[src/rtl/credential_entry.sv]
// credential_entry: keypad entry of a 4-digit account number (<= 4095) and a PIN digit,
// handshaking with an authentication stage and enforcing retry lockout.
module credential_entry #(
    parameter int TIMEOUT_CYCLES = 1000,
    parameter int MAX_TRIES      = 3,
    parameter int LOCK_CYCLES    = 5000
) (
    input  logic        clk,
    input  logic        rst,
    input  logic        key_valid,
    input  logic [3:0]  key_code,
    input  logic        auth_valid,
    input  logic        auth_ok,
    input  logic        logout,
    output logic [11:0] acc_number,
    output logic [3:0]  pin,
    output logic        cred_valid,
    output logic        session_active,
    output logic        entry_err,
    output logic        locked,
    output logic [1:0]  tries
);
    localparam int TW = $clog2(TIMEOUT_CYCLES + 1);
    localparam int LW = $clog2(LOCK_CYCLES + 1);

    typedef enum logic [2:0] {IDLE, ACC, PIN, WAIT_RESULT, SESSION, LOCKED} state_e;

    state_e        state_q, state_d;
    logic [13:0]   acc_q, acc_d;
    logic [1:0]    cnt_q, cnt_d;
    logic [11:0]   accn_q, accn_d;
    logic [3:0]    pin_q, pin_d;
    logic          pin_seen_q, pin_seen_d;
    logic [1:0]    tries_q, tries_d;
    logic          cred_q, cred_d;
    logic          err_q, err_d;
    logic [TW-1:0] timer_q, timer_d;
    logic [LW-1:0] lock_q, lock_d;

    logic        is_digit, is_clr, is_ent, in_tmo, key_acc, tmo_evt, lock_done, fail_lock;
    logic [13:0] acc_next;

    assign is_digit  = key_valid && key_code <= 4'd9;
    assign is_clr    = key_valid && key_code == 4'd10;
    assign is_ent    = key_valid && key_code == 4'd11;
    assign in_tmo    = state_q == ACC || state_q == PIN || state_q == WAIT_RESULT;
    assign key_acc   = (state_q == ACC || state_q == PIN) && key_valid && key_code <= 4'd11;
    // a key or an auth result landing on the timeout cycle wins over the timeout
    assign tmo_evt   = in_tmo && timer_q == TW'(TIMEOUT_CYCLES - 1) && !key_acc
                       && !(state_q == WAIT_RESULT && auth_valid);
    assign lock_done = lock_q == LW'(LOCK_CYCLES - 1);
    assign fail_lock = int'(tries_q) + 1 >= MAX_TRIES;
    assign acc_next  = acc_q * 14'd10 + 14'(key_code);

    always_ff @(posedge clk) begin
        if (rst) begin
            state_q    <= IDLE;
            acc_q      <= '0;
            cnt_q      <= '0;
            accn_q     <= '0;
            pin_q      <= '0;
            pin_seen_q <= 1'b0;
            tries_q    <= '0;
            cred_q     <= 1'b0;
            err_q      <= 1'b0;
            timer_q    <= '0;
            lock_q     <= '0;
        end else begin
            state_q    <= state_d;
            acc_q      <= acc_d;
            cnt_q      <= cnt_d;
            accn_q     <= accn_d;
            pin_q      <= pin_d;
            pin_seen_q <= pin_seen_d;
            tries_q    <= tries_d;
            cred_q     <= cred_d;
            err_q      <= err_d;
            timer_q    <= timer_d;
            lock_q     <= lock_d;
        end
    end

    always_comb begin
        state_d = state_q;
        case (state_q)
            IDLE:        state_d = is_digit ? ACC : IDLE;
            ACC:         if (is_clr || is_ent) state_d = IDLE;
                         else if (is_digit && cnt_q == 2'd3) state_d = acc_next <= 14'd4095 ? PIN : IDLE;
            PIN:         if (is_clr) state_d = IDLE;
                         else if (is_ent && pin_seen_q) state_d = WAIT_RESULT;
            WAIT_RESULT: if (auth_valid) state_d = auth_ok ? SESSION : (fail_lock ? LOCKED : IDLE);
            SESSION:     if (logout) state_d = IDLE;
            LOCKED:      if (lock_done) state_d = IDLE;
            default:     state_d = IDLE;
        endcase
        if (tmo_evt) state_d = IDLE;
    end

    always_comb begin
        acc_d      = acc_q;
        cnt_d      = cnt_q;
        accn_d     = accn_q;
        pin_d      = pin_q;
        pin_seen_d = pin_seen_q;
        tries_d    = tries_q;
        cred_d     = 1'b0;
        err_d      = tmo_evt;
        timer_d    = (state_d != state_q || key_acc || !in_tmo) ? '0 : timer_q + 1'b1;
        lock_d     = (state_q == LOCKED && state_d == LOCKED) ? lock_q + 1'b1 : '0;
        case (state_q)
            IDLE: if (is_digit) begin
                acc_d = 14'(key_code);
                cnt_d = 2'd1;
            end
            ACC: if (is_ent) err_d = 1'b1;
            else if (is_digit && cnt_q == 2'd3) begin
                err_d  = acc_next > 14'd4095;
                accn_d = acc_next[11:0];
                acc_d  = '0;
                cnt_d  = '0;
            end else if (is_digit) begin
                acc_d = acc_next;
                cnt_d = cnt_q + 2'd1;
            end
            PIN: if (is_digit) begin
                pin_d      = key_code;
                pin_seen_d = 1'b1;
            end else if (is_ent) begin
                cred_d = pin_seen_q;
                err_d  = !pin_seen_q;
            end
            WAIT_RESULT: if (auth_valid) tries_d = auth_ok ? 2'd0 : tries_q + 2'd1;
            LOCKED: if (lock_done) tries_d = 2'd0;
            default: ;
        endcase
        // credentials never survive a return to IDLE or entry into lockout
        if (state_d == IDLE || state_d == LOCKED) begin
            acc_d      = '0;
            cnt_d      = '0;
            accn_d     = '0;
            pin_d      = '0;
            pin_seen_d = 1'b0;
        end
    end

    assign acc_number     = accn_q;
    assign pin            = pin_q;
    assign cred_valid     = cred_q;
    assign entry_err      = err_q;
    assign session_active = state_q == SESSION;
    assign locked         = state_q == LOCKED;
    assign tries          = tries_q;
endmodule
[config.mk]
export PLATFORM = asap7
export DESIGN_NAME = credential_entry
export DESIGN_NICKNAME = d
export VERILOG_FILES = /design/src/rtl/credential_entry.sv
export SDC_FILE = /design/constraint.sdc
export NUM_CORES = 1
export LEC_CHECK = 0
export ABC_AREA = 1
export ABC_CLOCK_PERIOD_IN_PS = 630
export BUFFER_PORTS_ARGS = -buffer_cell BUFx2_ASAP7_75t_R
export CORE_MARGIN = 1
export CORE_UTILIZATION = 33
export CORNER = BC
export DETAILED_ROUTE_END_ITERATION = 16
export HOLD_SLACK_MARGIN = 3.0
export PLACE_DENSITY = 0.51
export SETUP_SLACK_MARGIN = 30.0
export SLEW_MARGIN = 20
export SYNTH_ARGS = -nofsm -noshare
export SYNTH_HDL_FRONTEND = slang
export SYNTH_SLANG_ARGS = --single-unit
[constraint.sdc]
# times in ps, capacitances in fF
create_clock -name clk -period 630 [get_ports clk]
set_input_delay 126 -clock clk [delete_from_list [all_inputs] [get_ports clk]]
set_output_delay 126 -clock clk [all_outputs]
set_load 1 [all_outputs]
[asap7_excerpts/config.mk]
# Excerpt of asap7/config.mk
# A value set with ?= is a default, which the design's own settings replace.
export DONT_USE_CELLS          = *x1p*_ASAP7* *xp*_ASAP7*
export DONT_USE_CELLS          += SDF* ICG*
export IO_PLACER_H             ?= M4
export IO_PLACER_V             ?= M5
export MIN_ROUTING_LAYER       ?= M2
export MIN_CLK_ROUTING_LAYER   ?= M4
export MAX_ROUTING_LAYER       ?= M7
[asap7_excerpts/tech.lef]
# Excerpt of asap7/lef/asap7_tech_1x_201209.lef
LAYER M1
  TYPE ROUTING ;
  DIRECTION VERTICAL ;
  PITCH 0.036 ;
  WIDTH 0.018 ;
END M1
LAYER M2
  TYPE ROUTING ;
  DIRECTION HORIZONTAL ;
  WIDTH 0.018 ;
  PITCH 0.045 0.036 ;
END M2
LAYER M3
  TYPE ROUTING ;
  DIRECTION VERTICAL ;
  PITCH 0.036 ;
  WIDTH 0.018 ;
END M3
LAYER M4
  TYPE ROUTING ;
  DIRECTION HORIZONTAL ;
  PITCH 0.048 ;
  WIDTH 0.024 ;
END M4
LAYER M5
  TYPE ROUTING ;
  DIRECTION VERTICAL ;
  PITCH 0.048 ;
  WIDTH 0.024 ;
END M5
LAYER M6
  TYPE ROUTING ;
  DIRECTION HORIZONTAL ;
  PITCH 0.064 ;
  WIDTH 0.032 ;
END M6
LAYER M7
  TYPE ROUTING ;
  DIRECTION VERTICAL ;
  PITCH 0.064 ;
  WIDTH 0.032 ;
  TYPE ROUTING ;
  DIRECTION VERTICAL ;
END M7
# Excerpt of asap7/lef/asap7sc7p5t_28_R_1x_220121a.lef
SITE asap7sc7p5t
  CLASS CORE ;
  SIZE 0.054 BY 0.270 ;
END asap7sc7p5t
[asap7_excerpts/setRC.tcl]
# Excerpt of asap7/setRC.tcl
# kohm/um and fF/um, for estimates until the routed wires are extracted.
set_layer_rc -layer M2 -resistance 4.62311E-02 -capacitance 1.84542E-01
set_layer_rc -layer M3 -resistance 3.63251E-02 -capacitance 1.53955E-01
set_layer_rc -layer M4 -resistance 2.03083E-02 -capacitance 1.89434E-01
set_layer_rc -layer M5 -resistance 1.93005E-02 -capacitance 1.71593E-01
set_layer_rc -layer M6 -resistance 1.18619E-02 -capacitance 1.76146E-01
set_layer_rc -layer M7 -resistance 1.25311E-02 -capacitance 1.47030E-01
set_wire_rc -signal -resistance 3.23151E-02 -capacitance 1.73323E-01
set_wire_rc -clock -resistance 5.13971E-02 -capacitance 1.44549E-01
[asap7_excerpts/cells.lib]
/* Parts of the Liberty data used for synthesis and timing (excerpt, values as in the source). It
   holds, for a selection of cell families, the type with the most total area after synthesis of the
   first run. It also covers part of the worst setup path after layout of the first run. Some of
   that path's arcs have their delay table, in full. Units and nominal conditions, the same in each
   file, are given once. Everything else is left out. */
/* asap7/lib/NLDM/asap7sc7p5t_INVBUF_RVT_FF_nldm_220122.lib.gz */
library (asap7sc7p5t_INVBUF_RVT_FF_nldm_211120) {
  delay_model : table_lookup;
  capacitive_load_unit (1,ff);
  leakage_power_unit : "1pW";
  time_unit : "1ps";
  voltage_unit : "1V";
  input_threshold_pct_fall : 50;
  input_threshold_pct_rise : 50;
  nom_temperature : 0;
  nom_voltage : 0.77;
  output_threshold_pct_fall : 50;
  output_threshold_pct_rise : 50;
  slew_lower_threshold_pct_fall : 10;
  slew_lower_threshold_pct_rise : 10;
  slew_upper_threshold_pct_fall : 90;
  slew_upper_threshold_pct_rise : 90;
  operating_conditions (PVT_0P77V_0C) {
    process : 1;
    temperature : 0;
    voltage : 0.77;
  }
  lu_table_template (delay_template_7x7_x1) {
    variable_1 : input_net_transition;
    variable_2 : total_output_net_capacitance;
  }
  cell (INVx1_ASAP7_75t_R) {
    area : 0.04374;
    pin (Y) {
      direction : output;
      function : "!A";
      max_capacitance : 46.08;
      timing () {
        related_pin : "A";
        timing_sense : negative_unate;
        timing_type : combinational;
        cell_fall (delay_template_7x7_x1) {
          index_1 ("5, 10, 20, 40, 80, 160, 320");
          index_2 ("0.72, 1.44, 2.88, 5.76, 11.52, 23.04, 46.08");
          values ( \
            "4.69356, 6.37879, 9.72935, 16.3992, 29.7051, 56.2699, 109.458", \
            "5.91043, 7.93671, 11.3697, 17.9746, 31.2557, 57.8164, 110.967", \
            "7.4414, 10.1602, 14.3589, 21.2492, 34.4354, 61.0358, 114.182", \
            "9.35102, 13.0167, 18.6943, 27.2499, 40.9069, 67.4718, 120.526", \
            "11.6061, 16.525, 24.021, 35.6269, 53.035, 80.1167, 133.667", \
            "14.0438, 20.6049, 30.6629, 45.8437, 69.4384, 104.651, 159.314", \
            "15.9662, 24.7547, 38.2493, 58.9832, 90.5531, 137.12, 207.424" \
          );
        }
      }
    }
    pin (A) {
      direction : input;
      capacitance : 0.683716;
    }
  }
}
/* asap7/lib/NLDM/asap7sc7p5t_SIMPLE_RVT_FF_nldm_211120.lib.gz */
library (asap7sc7p5t_SIMPLE_RVT_FF_nldm_250407) {
  lu_table_template (delay_template_7x7) {
    variable_1 : input_net_transition;
    variable_2 : total_output_net_capacitance;
  }
  cell (NOR3x1_ASAP7_75t_R) {
    area : 0.16038;
    pin (Y) {
      direction : output;
      function : "(!A * !B * !C)";
      max_capacitance : 46.08;
      timing () {
        related_pin : "A";
        timing_sense : negative_unate;
        timing_type : combinational;
        cell_rise (delay_template_7x7) {
          index_1 ("5, 10, 20, 40, 80, 160, 320");
          index_2 ("0.72, 1.44, 2.88, 5.76, 11.52, 23.04, 46.08");
          values ( \
            "6.5491, 8.56408, 12.4378, 19.9998, 34.9844, 64.8903, 124.518", \
            "7.87921, 9.92119, 13.8058, 21.4021, 36.4334, 66.3029, 125.986", \
            "9.55968, 12.2477, 16.7024, 24.3232, 39.3542, 69.2684, 128.99", \
            "11.7696, 15.2238, 20.8781, 30.1026, 45.3081, 75.283, 134.99", \
            "14.5459, 18.9811, 26.3959, 38.2301, 56.8136, 87.3586, 147.068", \
            "18.1054, 23.7526, 33.2829, 48.5728, 72.8269, 110.281, 171.413", \
            "22.2067, 29.6078, 41.7849, 61.4368, 92.863, 141.954, 217.339" \
          );
        }
      }
    }
    pin (A) {
      direction : input;
      capacitance : 1.43523;
    }
    pin (B) {
      direction : input;
      capacitance : 1.39649;
    }
    pin (C) {
      direction : input;
      capacitance : 1.3572;
    }
  }
  cell (NOR3x2_ASAP7_75t_R) {
    area : 0.2916;
    cell_leakage_power : 96.9733;
    leakage_power () {
      value : 96.9733;
    }
    pin (Y) {
      direction : output;
      function : "(!A * !B * !C)";
      max_capacitance : 92.16;
    }
    pin (A) {
      direction : input;
      capacitance : 2.90047;
    }
    pin (B) {
      direction : input;
      capacitance : 2.83544;
    }
    pin (C) {
      direction : input;
      capacitance : 2.63188;
    }
  }
  cell (XOR2x2_ASAP7_75t_R) {
    area : 0.16038;
    cell_leakage_power : 157.72;
    leakage_power () {
      value : 157.72;
    }
    pin (Y) {
      direction : output;
      function : "(A * !B) + (!A * B)";
      max_capacitance : 92.16;
    }
    pin (A) {
      direction : input;
      capacitance : 0.995826;
    }
    pin (B) {
      direction : input;
      capacitance : 1.08174;
    }
  }
}
/* asap7/lib/NLDM/asap7sc7p5t_SEQ_RVT_FF_nldm_220123.lib */
library (asap7sc7p5t_SEQ_RVT_FF_nldm_220123) {
  cell (DFFHQNx1_ASAP7_75t_R) {
    area : 0.2916;
    leakage_power () {
      value : 150.698;
    }
    pin (QN) {
      direction : output;
      function : "IQN";
      max_capacitance : 46.08;
    }
    pin (CLK) {
      direction : input;
      capacitance : 0.52201;
    }
    pin (D) {
      direction : input;
      capacitance : 0.62135;
    }
    ff (IQN,IQNN) {
      clocked_on : "CLK";
      next_state : "!D";
    }
  }
}
# == The excerpt's cells in the synthesized netlist of the first run ==
# synth_cell_usage
lib_cell,count,total_area_um2
DFFHQNx1,62,18.079
NOR3x2,30,8.748
XOR2x2,32,5.132
INVx1,96,4.199
NOR3x1,12,1.925
other types (34),272,28.402
total,504,66.485

# == Cell delays on the worst setup path of the routed design of the first run ==
# Loads are pin plus wire capacitance. Wire resistance can move a delay away from a plain table lookup.
# layout_path_start
path_type,register -> register
launch_clk_at_ps,45.3
# layout_path_arcs
lib_cell,arc,edge_in_out,wire_delay_in_ps,in_slew_ps,fanout,load_cap_fF,arc_delay_ps
DFFHQNx1,CLK->QN,rise->fall,0.0,15.9,6,10.39,64.6
XNOR2x1,B->Y,fall->fall,0.6,64.1,2,2.34,29.0
NOR2x1,B->Y,fall->rise,0.3,23.6,2,2.55,15.9
INVx1,A->Y,rise->fall,0.5,21.9,1,2.32,13.0
FAx1,B->CON,fall->rise,0.2,16.8,3,2.96,30.1
FAx1,CON->SN,rise->fall,0.0,48.4,2,2.84,25.3
NAND3x1,B->Y,fall->rise,0.5,59.9,3,3.84,34.3
NOR2x2,B->Y,rise->fall,0.2,39.9,2,3.42,15.5
NAND2x2,B->Y,fall->rise,0.3,18.4,2,3.30,13.1
NOR2x2,B->Y,rise->fall,0.3,15.4,3,4.44,12.4
NAND2x2,B->Y,fall->rise,0.4,17.5,2,3.37,12.9
NOR2x2,B->Y,rise->fall,0.2,16.7,2,2.28,9.7
AOI21x1,A2->Y,fall->rise,0.2,12.1,2,1.87,12.2
OAI21x1,A2->Y,rise->fall,0.1,17.9,2,2.54,12.1
OAI21x1,A2->Y,fall->rise,0.3,17.6,3,3.05,16.6
AOI21x1,A2->Y,rise->fall,0.2,35.2,1,1.40,11.6
BUFx6f,A->Y,fall->fall,0.1,15.8,32,95.95,36.1
NOR3x1,A->Y,fall->rise,33.9,138.0,1,0.67,16.8
# layout_capture
arrival_ps,464.7
required_time_ps,662.6
setup_slack_ps,197.8

==> results.json, run 1 <==
{
  "outcome": "complete, no violations",
  "critPathMaxFanout": 32,
  "slew_headroom_pct": 53.2,
  "synth_top_area_cell": "DFFHQNx1",
  "cp.arrival_ps": 465,
  "synth_area_leaders": "DFFHQNx1 (27%), NOR3x2 (13%), XOR2x2 (7.7%)",
  "synthCells": 504,
  "fmax_mhz": 2310,
  "power_leakage_nw": 41.5,
  "fin_cells": 637,
  "area_growth_pct": 7.50,
  "async_reset_ff_share_pct": 0,
  "grt_max_degree": 33,
  "cts.clk_slew.worst_paths_ps": 16,
  "maxCapViolCount": 0,
  "fp.dieH_um": 16.2,
  "totalNegativeSetupSlack_ps": 0,
  "cts_sinks": 62,
  "ys_seq_area_share_pct": 27.2,
  "via_per_inst": 6.17,
  "cts_buffers": 9,
  "setup_viol": 0,
  "cts-root-buf": "BUFx4",
  "fin_crit_sh_pct": 68.6,
  "grt_setup_unrepaired": "no",
  "fin_worst_skew_ps": 3.38,
  "io_pins": 32,
  "clkPwrFrac_pct": 36.7,
  "port_buffers": 31,
  "syn_avg_cell_area_um2": 0.132,
  "syn_nets": 517,
  "holdBufCountCts": 0,
  "stdcell_area_um2": 71.5,
  "final_util_pct": 36.0,
  "cts_tree": "built",
  "drive_gt1_share_pct": 29.1,
  "fin_crit_ps": 432,
  "maxSlewViolCount": 0,
  "drt_iter0_drc": 77,
  "p_sw_share_pct": 28.1,
  "hold_class": "register to register",
  "multiInputGateArea_um2": 41.7,
  "path_class": "register to register",
  "grtUsageTotal_pct": 5.53,
  "clockBufferDepth": 2,
  "ir_drop_mv": 1.03,
  "p_seq_share_pct": 50.0,
  "grt_overflow": 0,
  "start_kind": "register",
  "vias": 3933,
  "grt_pass1_vias": 3864,
  "gp_congestion": 0.552,
  "antenna_cells": 0,
  "wl_per_cell_um": 1.78,
  "place_inst": 623,
  "hpwlAfterDp_um": 869,
  "p_per_area_nw_per_um2": 4220,
  "core_area_um2": 199,
  "first_pass_iters": 2,
  "p_sw_mw": 0.0846,
  "postCtsSetupBuffers": 0,
  "yosys-top-cells-count": "INVx1 (96), DFFHQNx1 (62), NOR2x1 (38)",
  "drcViolationCount": 0,
  "wl_um": 1140,
  "synth-seq-cells": 62,
  "synth-main-ff-cell": "DFFHQNx1",
  "yosys.cell_count.top_type": "INVx1",
  "die_w_um": 16.2,
  "htreeDepth": 3,
  "dpl_cell_area_um2": 69.9,
  "grt_pass1_wl_um": 1890,
  "finalNetCount": 543,
  "ant_nets": 0,
  "hold_viol_final": 0,
  "rows": 52,
  "synth.top_cell.area_share_pct": 27.2,
  "combPwrFrac_pct": 13.3,
  "worst-endpoint-required_ps": 663,
  "synthDistinctLibCells": 39,
  "p_int_mw": 0.217,
  "clk_latency_ps": 46,
  "fillers": 992,
  "end_kind": "register",
  "worst_pin_slew_ps": 150,
  "seq_area_um2": 18.1,
  "synth_area_um2": 66.5,
  "cts.repair.resized": 0,
  "die_area_um2": 262,
  "start_util_pct": 33.5,
  "ys_warn_count": 1
}
-- registers in the layout, indices dropped and copies added (netlist names) --
name	flops
acc_number	12
acc_q	13
cnt_q	2
cred_valid	1
entry_err	1
lock_q	13
pin	4
pin_seen_q	1
state_q	3
timer_q	10
tries	2
-- area by class of cell --
class,count,share of cell area [%]
well taps,104,4.24
multi-input cells,323,58.3
clock buffers,14,2.20
repair buffers,33,3.57
flip-flops and latches,62,25.3
inverters,101,6.34
-- stage by stage --
| stage | power, mW | hold slack, ps | setup slack (ps) |
|---|---|---|---|
| 6_report | 0.302 | 45.7 | 198 |
| 5_1_grt | 0.310 | 46.3 | 187 |
| 4_1_cts | 0.304 | 45.7 | 210 |
| 3_5_place_dp | 0.196 | 45.3 | 173 |
| 3_3_place_gp | 0.196 | 44.5 | 178 |
| 2_1_floorplan | 0.196 | 43.4 | 227 |
-- critical path: stages (launching register included) --
cell	delay [ps]
DFFHQNx1	65
XNOR2x1	29
NOR2x1	16
INVx1	13
FAx1	55
NAND3x1	34
NOR2x2	16
NAND2x2	13
NOR2x2	12
NAND2x2	13
NOR2x2	10
AOI21x1	12
OAI21x1	12
OAI21x1	17
AOI21x1	12
BUFx6f	36
NOR3x1	17
-- power by group through the flow --
| stage | Combinational [mW] | Sequential, mW | Clock, mW |
|---|---|---|---|
| after detailed placement | 0.0402 | 0.156 | 0 |
| after global routing | 0.0417 | 0.151 | 0.118 |
| after floorplan | 0.0404 | 0.156 | 0 |
| final | 0.0400 | 0.151 | 0.111 |
| after CTS | 0.0402 | 0.151 | 0.113 |
| after global placement | 0.0401 | 0.156 | 0 |
-- kinds of logic (layout without fill, tap and decap cells) --
family                     Yosys count  after routing  share of synthesized area [%]
adders and majority gates            4              4                           1.12
xor gates and xnor gates            42             42                           10.3
DFF                                 62             62                           27.2
AOI/OAI and AO/OA                   92             92                           15.1
and+or+nand+nor                    185            185                           36.2
buffers and inverters              119            148                           10.1
-- metal layers --
layer / vias to the layer above / routed length [µm] / global-route usage, %
M7: - / 0 / 0
M6: 0 / 0 / 0
M5: 0 / 21 / 1.15
M4: 27 / 40 / 1.40
M3: 84 / 540 / 10.9
M2: 2205 / 532 / 13.4
M1: 1617 / - / -
-- placed cells by master (no fill, tap or decap), types with 3 or more instances in the layout --
master / n
FAx1: 3
NAND2x1: 32
OR5x1: 4
OR4x1: 4
NAND2x2: 3
AO21x1: 36
NOR2x2: 5
INVx1: 96
AOI21x1: 16
NOR3x2: 30
INVx2: 4
AOI22x1: 11
XNOR2x1: 4
NOR2x1: 38
AND2x2: 20
XOR2x2: 32
AND3x1: 30
BUFx4f: 3
BUFx4: 9
DFFHQNx1: 62
OA21x2: 7
BUFx2: 32
XOR2x1: 4
OAI21x1: 15
NOR3x1: 12
-- worst paths after layout --
path         slack [ps]             startpoint  cells after the start                    end
max                 198  acc_q[3]$_SDFFE_PP0P_                     16  acc_q[1]$_SDFFE_PP0P_
min                  46   lock_q[1]$_SDFF_PP0_                      2   lock_q[1]$_SDFF_PP0_
max reg2reg         198  acc_q[3]$_SDFFE_PP0P_                     16  acc_q[1]$_SDFFE_PP0P_
min reg2reg          46   lock_q[1]$_SDFF_PP0_                      2   lock_q[1]$_SDFF_PP0_
(Power assumes the default switching activity.)
==> run 2: changes to the inputs <==
Settings changed: ABC_CLOCK_PERIOD_IN_PS 630 to 380, PLACE_DENSITY 0.51 to 0.52.
Clock period 630 ps to 380 ps, I/O delays scaled along.
==> run 2 against run 1 <==
Net effect:
- first-iteration DRC count decreased by 35%
- highest routed layer unchanged
- critical endpoint is now pin[2]$_SDFFE_PP0P_
- combinational power is 100% higher
- core utilization is 2.7 points higher
- worst hold slack got worse by 3.8 ps
==> results.json, run 2 (same netlist as run 1, synthesis figures left out) <==
{
  "clk_latency_ps": 48,
  "grt_overflow": 0,
  "end_kind": "register",
  "die_area_um2": 262,
  "path_class": "register to register",
  "maxSlewViolCount": 0,
  "crit_family": "compound AO/OA/AOI/OAI gates",
  "rows": 52,
  "cts_sinks": 62,
  "grt_setup_unrepaired": "yes",
  "power_leakage_nw": 47.7,
  "grt_pass1_wl_um": 1980,
  "hpwlAfterDp_um": 917,
  "cts.clk_slew.worst_paths_ps": 18,
  "p_seq_share_pct": 40.1,
  "start_util_pct": 33.5,
  "finalNetCount": 578,
  "vias": 4117,
  "fmax_mhz": 2910,
  "cp.arrival_ps": 382,
  "fin_worst_skew_ps": 3.06,
  "wl_per_cell_um": 1.77,
  "ant_nets": 0,
  "clkPwrFrac_pct": 46.9,
  "p_sw_mw": 0.163,
  "area_growth_pct": 15.6,
  "cp_slowest_stage_delay_ps": 51,
  "ir_drop_mv": 2.72,
  "critPathMaxFanout": 6,
  "start_kind": "register",
  "grt_pass1_vias": 4043,
  "final_common_cell": "INVx1",
  "first_pass_iters": 3,
  "cp_slowest_cell": "DFFHQNx2",
  "port_buffers": 31,
  "grtUsageTotal_pct": 5.86,
  "grt_max_degree": 18,
  "fp.dieH_um": 16.2,
  "setup_viol": 0,
  "p_sw_share_pct": 26.2,
  "io_pins": 32,
  "htreeDepth": 3,
  "cts_tree": "built",
  "clockBufferDepth": 2,
  "dpl_cell_area_um2": 71.3,
  "combPwrFrac_pct": 13.1,
  "stdcell_area_um2": 76.8,
  "gp_congestion": 0.540,
  "cts-root-buf": "BUFx4",
  "drcViolationCount": 0,
  "drive_gt1_share_pct": 35.1,
  "cts_buffers": 9,
  "p_per_area_nw_per_um2": 8080,
  "critPathBufInv": 4,
  "via_per_inst": 6.11,
  "crit_chain": "INVx2, NAND2x2, NOR2x1, INVx2, FAx1, INVx1, AOI21x1, AOI21x1, XOR2x2, NOR2x2, NAND2x2, NOR2x2, AOI21x1, OAI21x1, OAI21x1, AOI21x1, BUFx10, NOR3x2",
  "wl_um": 1190,
  "maxCapViolCount": 0,
  "slew_headroom_pct": 67.3,
  "p_int_mw": 0.458,
  "fin_crit_ps": 344,
  "drt_iter0_drc": 50,
  "antenna_cells": 0,
  "final_util_pct": 38.7,
  "outcome": "complete, no violations",
  "holdBufCountCts": 0,
  "worst-endpoint-required_ps": 418,
  "fin_crit_sh_pct": 90.6,
  "hold_viol_final": 0,
  "crit_top_cell": "AOI21x1",
  "die_w_um": 16.2,
  "core_area_um2": 199,
  "layout_common_cells": "INVx1 (94), DFFHQNx1 (61), NOR2x1 (38), AO21x1 (36), XOR2x2 (32)",
  "hold_class": "primary input to register",
  "worst_pin_slew_ps": 105
}
==> run 2: cell count changes in the layout (fill, tap and decap cells not counted), sizes merged <==
cell,before,now
INV,101,104
BUF,47,81
==> run 2: per-stage QoR <==
step / hold slack (ps) / setup WS, ps / total power [mW] / setup TNS [ps] / cells
after floorplan: 43.4 / 27.2 / 0.325 / 0 / 504
after global placement: 44.4 / -0.682 / 0.331 / -2.30 / 638
after detailed placement: 44.9 / -2.66 / 0.331 / -18.0 / 638
after CTS: 40.4 / 32.1 / 0.623 / 0 / 668
after global routing: 39.8 / 20.1 / 0.636 / 0 / 674
final: 41.8 / 35.8 / 0.621 / 0 / 674
==> run 2: layout make-up <==
type / instances / area (µm²)
fill: 956 / 122
multi-input combinational: 323 / 42.2
sequential: 62 / 18.1
timing repair buffer: 68 / 6.20
inverter: 101 / 4.56
tap: 104 / 3.03
clock buffer: 13 / 2.46
clock inverter: 3 / 0.277
==> run 2: worst paths after layout <==
| path | from | end | slack (ps) | cells after the start |
|---|---|---|---|---|
| max | acc_q[2]$_SDFFE_PP0P_ | pin[2]$_SDFFE_PP0P_ | 36 | 18 |
| max reg2reg | acc_q[2]$_SDFFE_PP0P_ | pin[2]$_SDFFE_PP0P_ | 36 | 18 |
| min reg2reg | lock_q[1]$_SDFF_PP0_ | lock_q[1]$_SDFF_PP0_ | 45 | 2 |
| min | rst | entry_err$_SDFF_PP0_ | 42 | 2 |
==> run 2: power groups by stage <==
stage	clock [mW]	sequential, mW	combinational, mW
after floorplan	0	0.258	0.0669
after global placement	0	0.258	0.0724
after detailed placement	0	0.258	0.0726
after CTS	0.295	0.249	0.0789
after global routing	0.302	0.249	0.0848
final	0.291	0.249	0.0811
==> run 2: worst register-to-register path, stage by stage (launching register included) <==
cell and delay [ps]:
DFFHQNx2 51, INVx2 13, NAND2x2 8, NOR2x1 14
INVx2 9, FAx1 25, INVx1 13, AOI21x1 16
AOI21x1 13, XOR2x2 31, NOR2x2 14, NAND2x2 12
NOR2x2 9, AOI21x1 12, OAI21x1 11, OAI21x1 14
AOI21x1 25, BUFx10 32, NOR3x2 14
==> run 2: repair_timing <==
item	in CTS	in global routing
setup endpoints to repair	42	42
setup buffers	12	4
pin swaps	11	11
gates cloned	2	2
gates resized for setup	14	11
==> run 2: routing by layer <==
metal	up-vias	routed length (µm)	share of wire, %	global-route usage, %
M1	1688	-	-	-
M2	2266	534	45	14.1
M3	132	566	48	11.3
M4	31	59	5.0	1.36
M5	0	29	2.4	1.86
M6	0	0	0	0
M7	-	0	0	0
==> run 3: changes to the inputs <==
Settings changed: MAX_ROUTING_LAYER set to M5, REMOVE_ABC_BUFFERS set to 1.
==> run 3 against run 2 <==
Net effect:
- final area down 2.3%
- critical path depth down 1
- combinational power down 5.3%
- clock-buffer cell count up 1
- wire length down 1.5%
- sequential power about the same
- critical path type unchanged
- critical endpoint is now cnt_q[1]$_SDFFE_PP0P_
==> results.json, run 3 (same netlist as run 1, synthesis figures left out) <==
{
  "fin_cells": 669,
  "outcome": "complete, no violations",
  "r2r-end": "cnt_q[1]$_SDFFE_PP0P_",
  "drive_gt1_share_pct": 33.6,
  "clk_latency_ps": 47,
  "place_inst": 637,
  "critPathMaxFanout": 5,
  "slew_headroom_pct": 67.2,
  "port_buffers": 31,
  "r2r_slack_ps": 32,
  "cp.arrival_ps": 382,
  "fin_total_pwr_mw": 0.526,
  "core_area_um2": 199,
  "power_leakage_nw": 46.0,
  "die_w_um": 16.2,
  "maxCapViolCount": 0,
  "via_per_inst": 6.11,
  "ir_drop_mv": 1.85,
  "drt_iter0_drc": 55,
  "worst_pin_slew_ps": 105,
  "fin_crit_ps": 348,
  "grt_max_degree": 22,
  "path_class": "register to register",
  "wl_per_cell_um": 1.75,
  "maxSlewViolCount": 0,
  "clockBufferDepth": 2,
  "hold_viol_final": 0,
  "worst-endpoint-required_ps": 414,
  "fin_crit_sh_pct": 91.5,
  "first_pass_iters": 2,
  "timing.rr.start": "acc_q[2]$_SDFFE_PP0P_",
  "start_util_pct": 33.5,
  "p_per_area_nw_per_um2": 7010,
  "die_area_um2": 262,
  "grt_setup_unrepaired": "yes",
  "hold_class": "primary input to register",
  "grtUsageTotal_pct": 7.37,
  "antenna_cells": 0,
  "final_common_cell": "INVx1",
  "grt_pass1_wl_um": 1930,
  "fmax_mhz": 2880,
  "layout_common_cells": "INVx1 (96), DFFHQNx1 (62), NOR2x1 (38), AO21x1 (36), BUFx2 (33)",
  "cts_tree": "built",
  "start_kind": "register",
  "hpwlAfterDp_um": 887,
  "min_from": "rst",
  "vias": 4087,
  "cts-root-buf": "BUFx4",
  "fin_worst_skew_ps": 3.08,
  "area_growth_pct": 13.0,
  "drcViolationCount": 0,
  "cts_sinks": 62,
  "gp_congestion": 0.566,
  "hold_end": "entry_err$_SDFF_PP0_",
  "end_kind": "register",
  "grt_pass1_vias": 4057,
  "ant_nets": 0,
  "cts.clk_slew.worst_paths_ps": 16,
  "wl_um": 1170,
  "htreeDepth": 3,
  "finalNetCount": 573,
  "final_util_pct": 37.8,
  "grt_overflow": 0,
  "r2r_cells": 17,
  "rows": 52,
  "setup_viol": 0,
  "io_pins": 32,
  "fp.dieH_um": 16.2,
  "whs_ps": 44.6,
  "cts_buffers": 9,
  "hold_path_depth": 2
}
[run 3: power by group]
part | switching (mW) | internal [mW] | total [mW]
clock network | 0.0933 | 0.107 | 0.201
logic | 0.0535 | 0.0233 | 0.0768
registers | 0.00177 | 0.247 | 0.249
[run 3: how the worst max path moves through the flow]
stage / from / cells past startpoint / endpoint
3_5_place_dp: key_code[1] / 18 / acc_number[11]$_SDFFE_PP0P_
4_1_cts: acc_q[2]$_SDFFE_PP0P_ / 17 / pin[3]$_SDFFE_PP0P_
3_3_place_gp: key_code[1] / 18 / acc_number[11]$_SDFFE_PP0P_
6_report: acc_q[2]$_SDFFE_PP0P_ / 17 / cnt_q[1]$_SDFFE_PP0P_
2_1_floorplan: acc_q[3]$_SDFFE_PP0P_ / 14 / acc_q[1]$_SDFFE_PP0P_
5_1_grt: acc_q[2]$_SDFFE_PP0P_ / 17 / pin_seen_q$_SDFFE_PP0P_
[run 3: layout make-up]
| cell class | count | area [µm²] |
|---|---|---|
| well taps | 104 | 3.03 |
| fillers | 976 | 124 |
| repair buffers | 63 | 5.58 |
| multi-input cells | 323 | 42.1 |
| clock inverters | 2 | 0.146 |
| inverters | 101 | 4.53 |
| clock buffers | 14 | 1.65 |
| flip-flops and latches | 62 | 18.1 |
[run 3: repair_timing]
item / 4_1_cts / 5_1_grt
cloned: 1 / 1
pin swaps: 9 / 11
resized for setup: 6 / 5
setup buffers: 9 / 5
setup endpoints to repair: 42 / 42
hold buffers: 0 / 0
[run 3: layer usage]
layer	vias to the layer above	track usage (%)	wire, µm
M1	1676	-	-
M3	125	10.9	553
M5	0	1.75	32
M2	2254	13.5	530
M4	32	1.43	56
M6	0	-	0
M7	-	-	0
[run 3: critical path, cell delays in order, from the launching register on]
cell      delay [ps]
DFFHQNx1          45
BUFx3             20
AND2x4            15
OR2x2             18
FAx1              28
INVx1             13
AOI21x1           16
AOI21x1           14
XOR2x2            26
NOR2x2            11
BUFx3             16
NAND2x2            8
OAI21x1           13
OAI21x1           12
OAI21x1           13
AOI21x1           21
BUFx5             34
NOR3x2             9
[run 3: through the flow]
stage	instance area [µm²]	worst slack, ps	TNS (ps)
final	75.1	32.4	0
after global routing	75.1	15.5	0
after CTS	74.3	29.0	0
after detailed placement	71.3	14.1	0
after global placement	71.3	18.3	0
after floorplan	64.3	-179	-5631
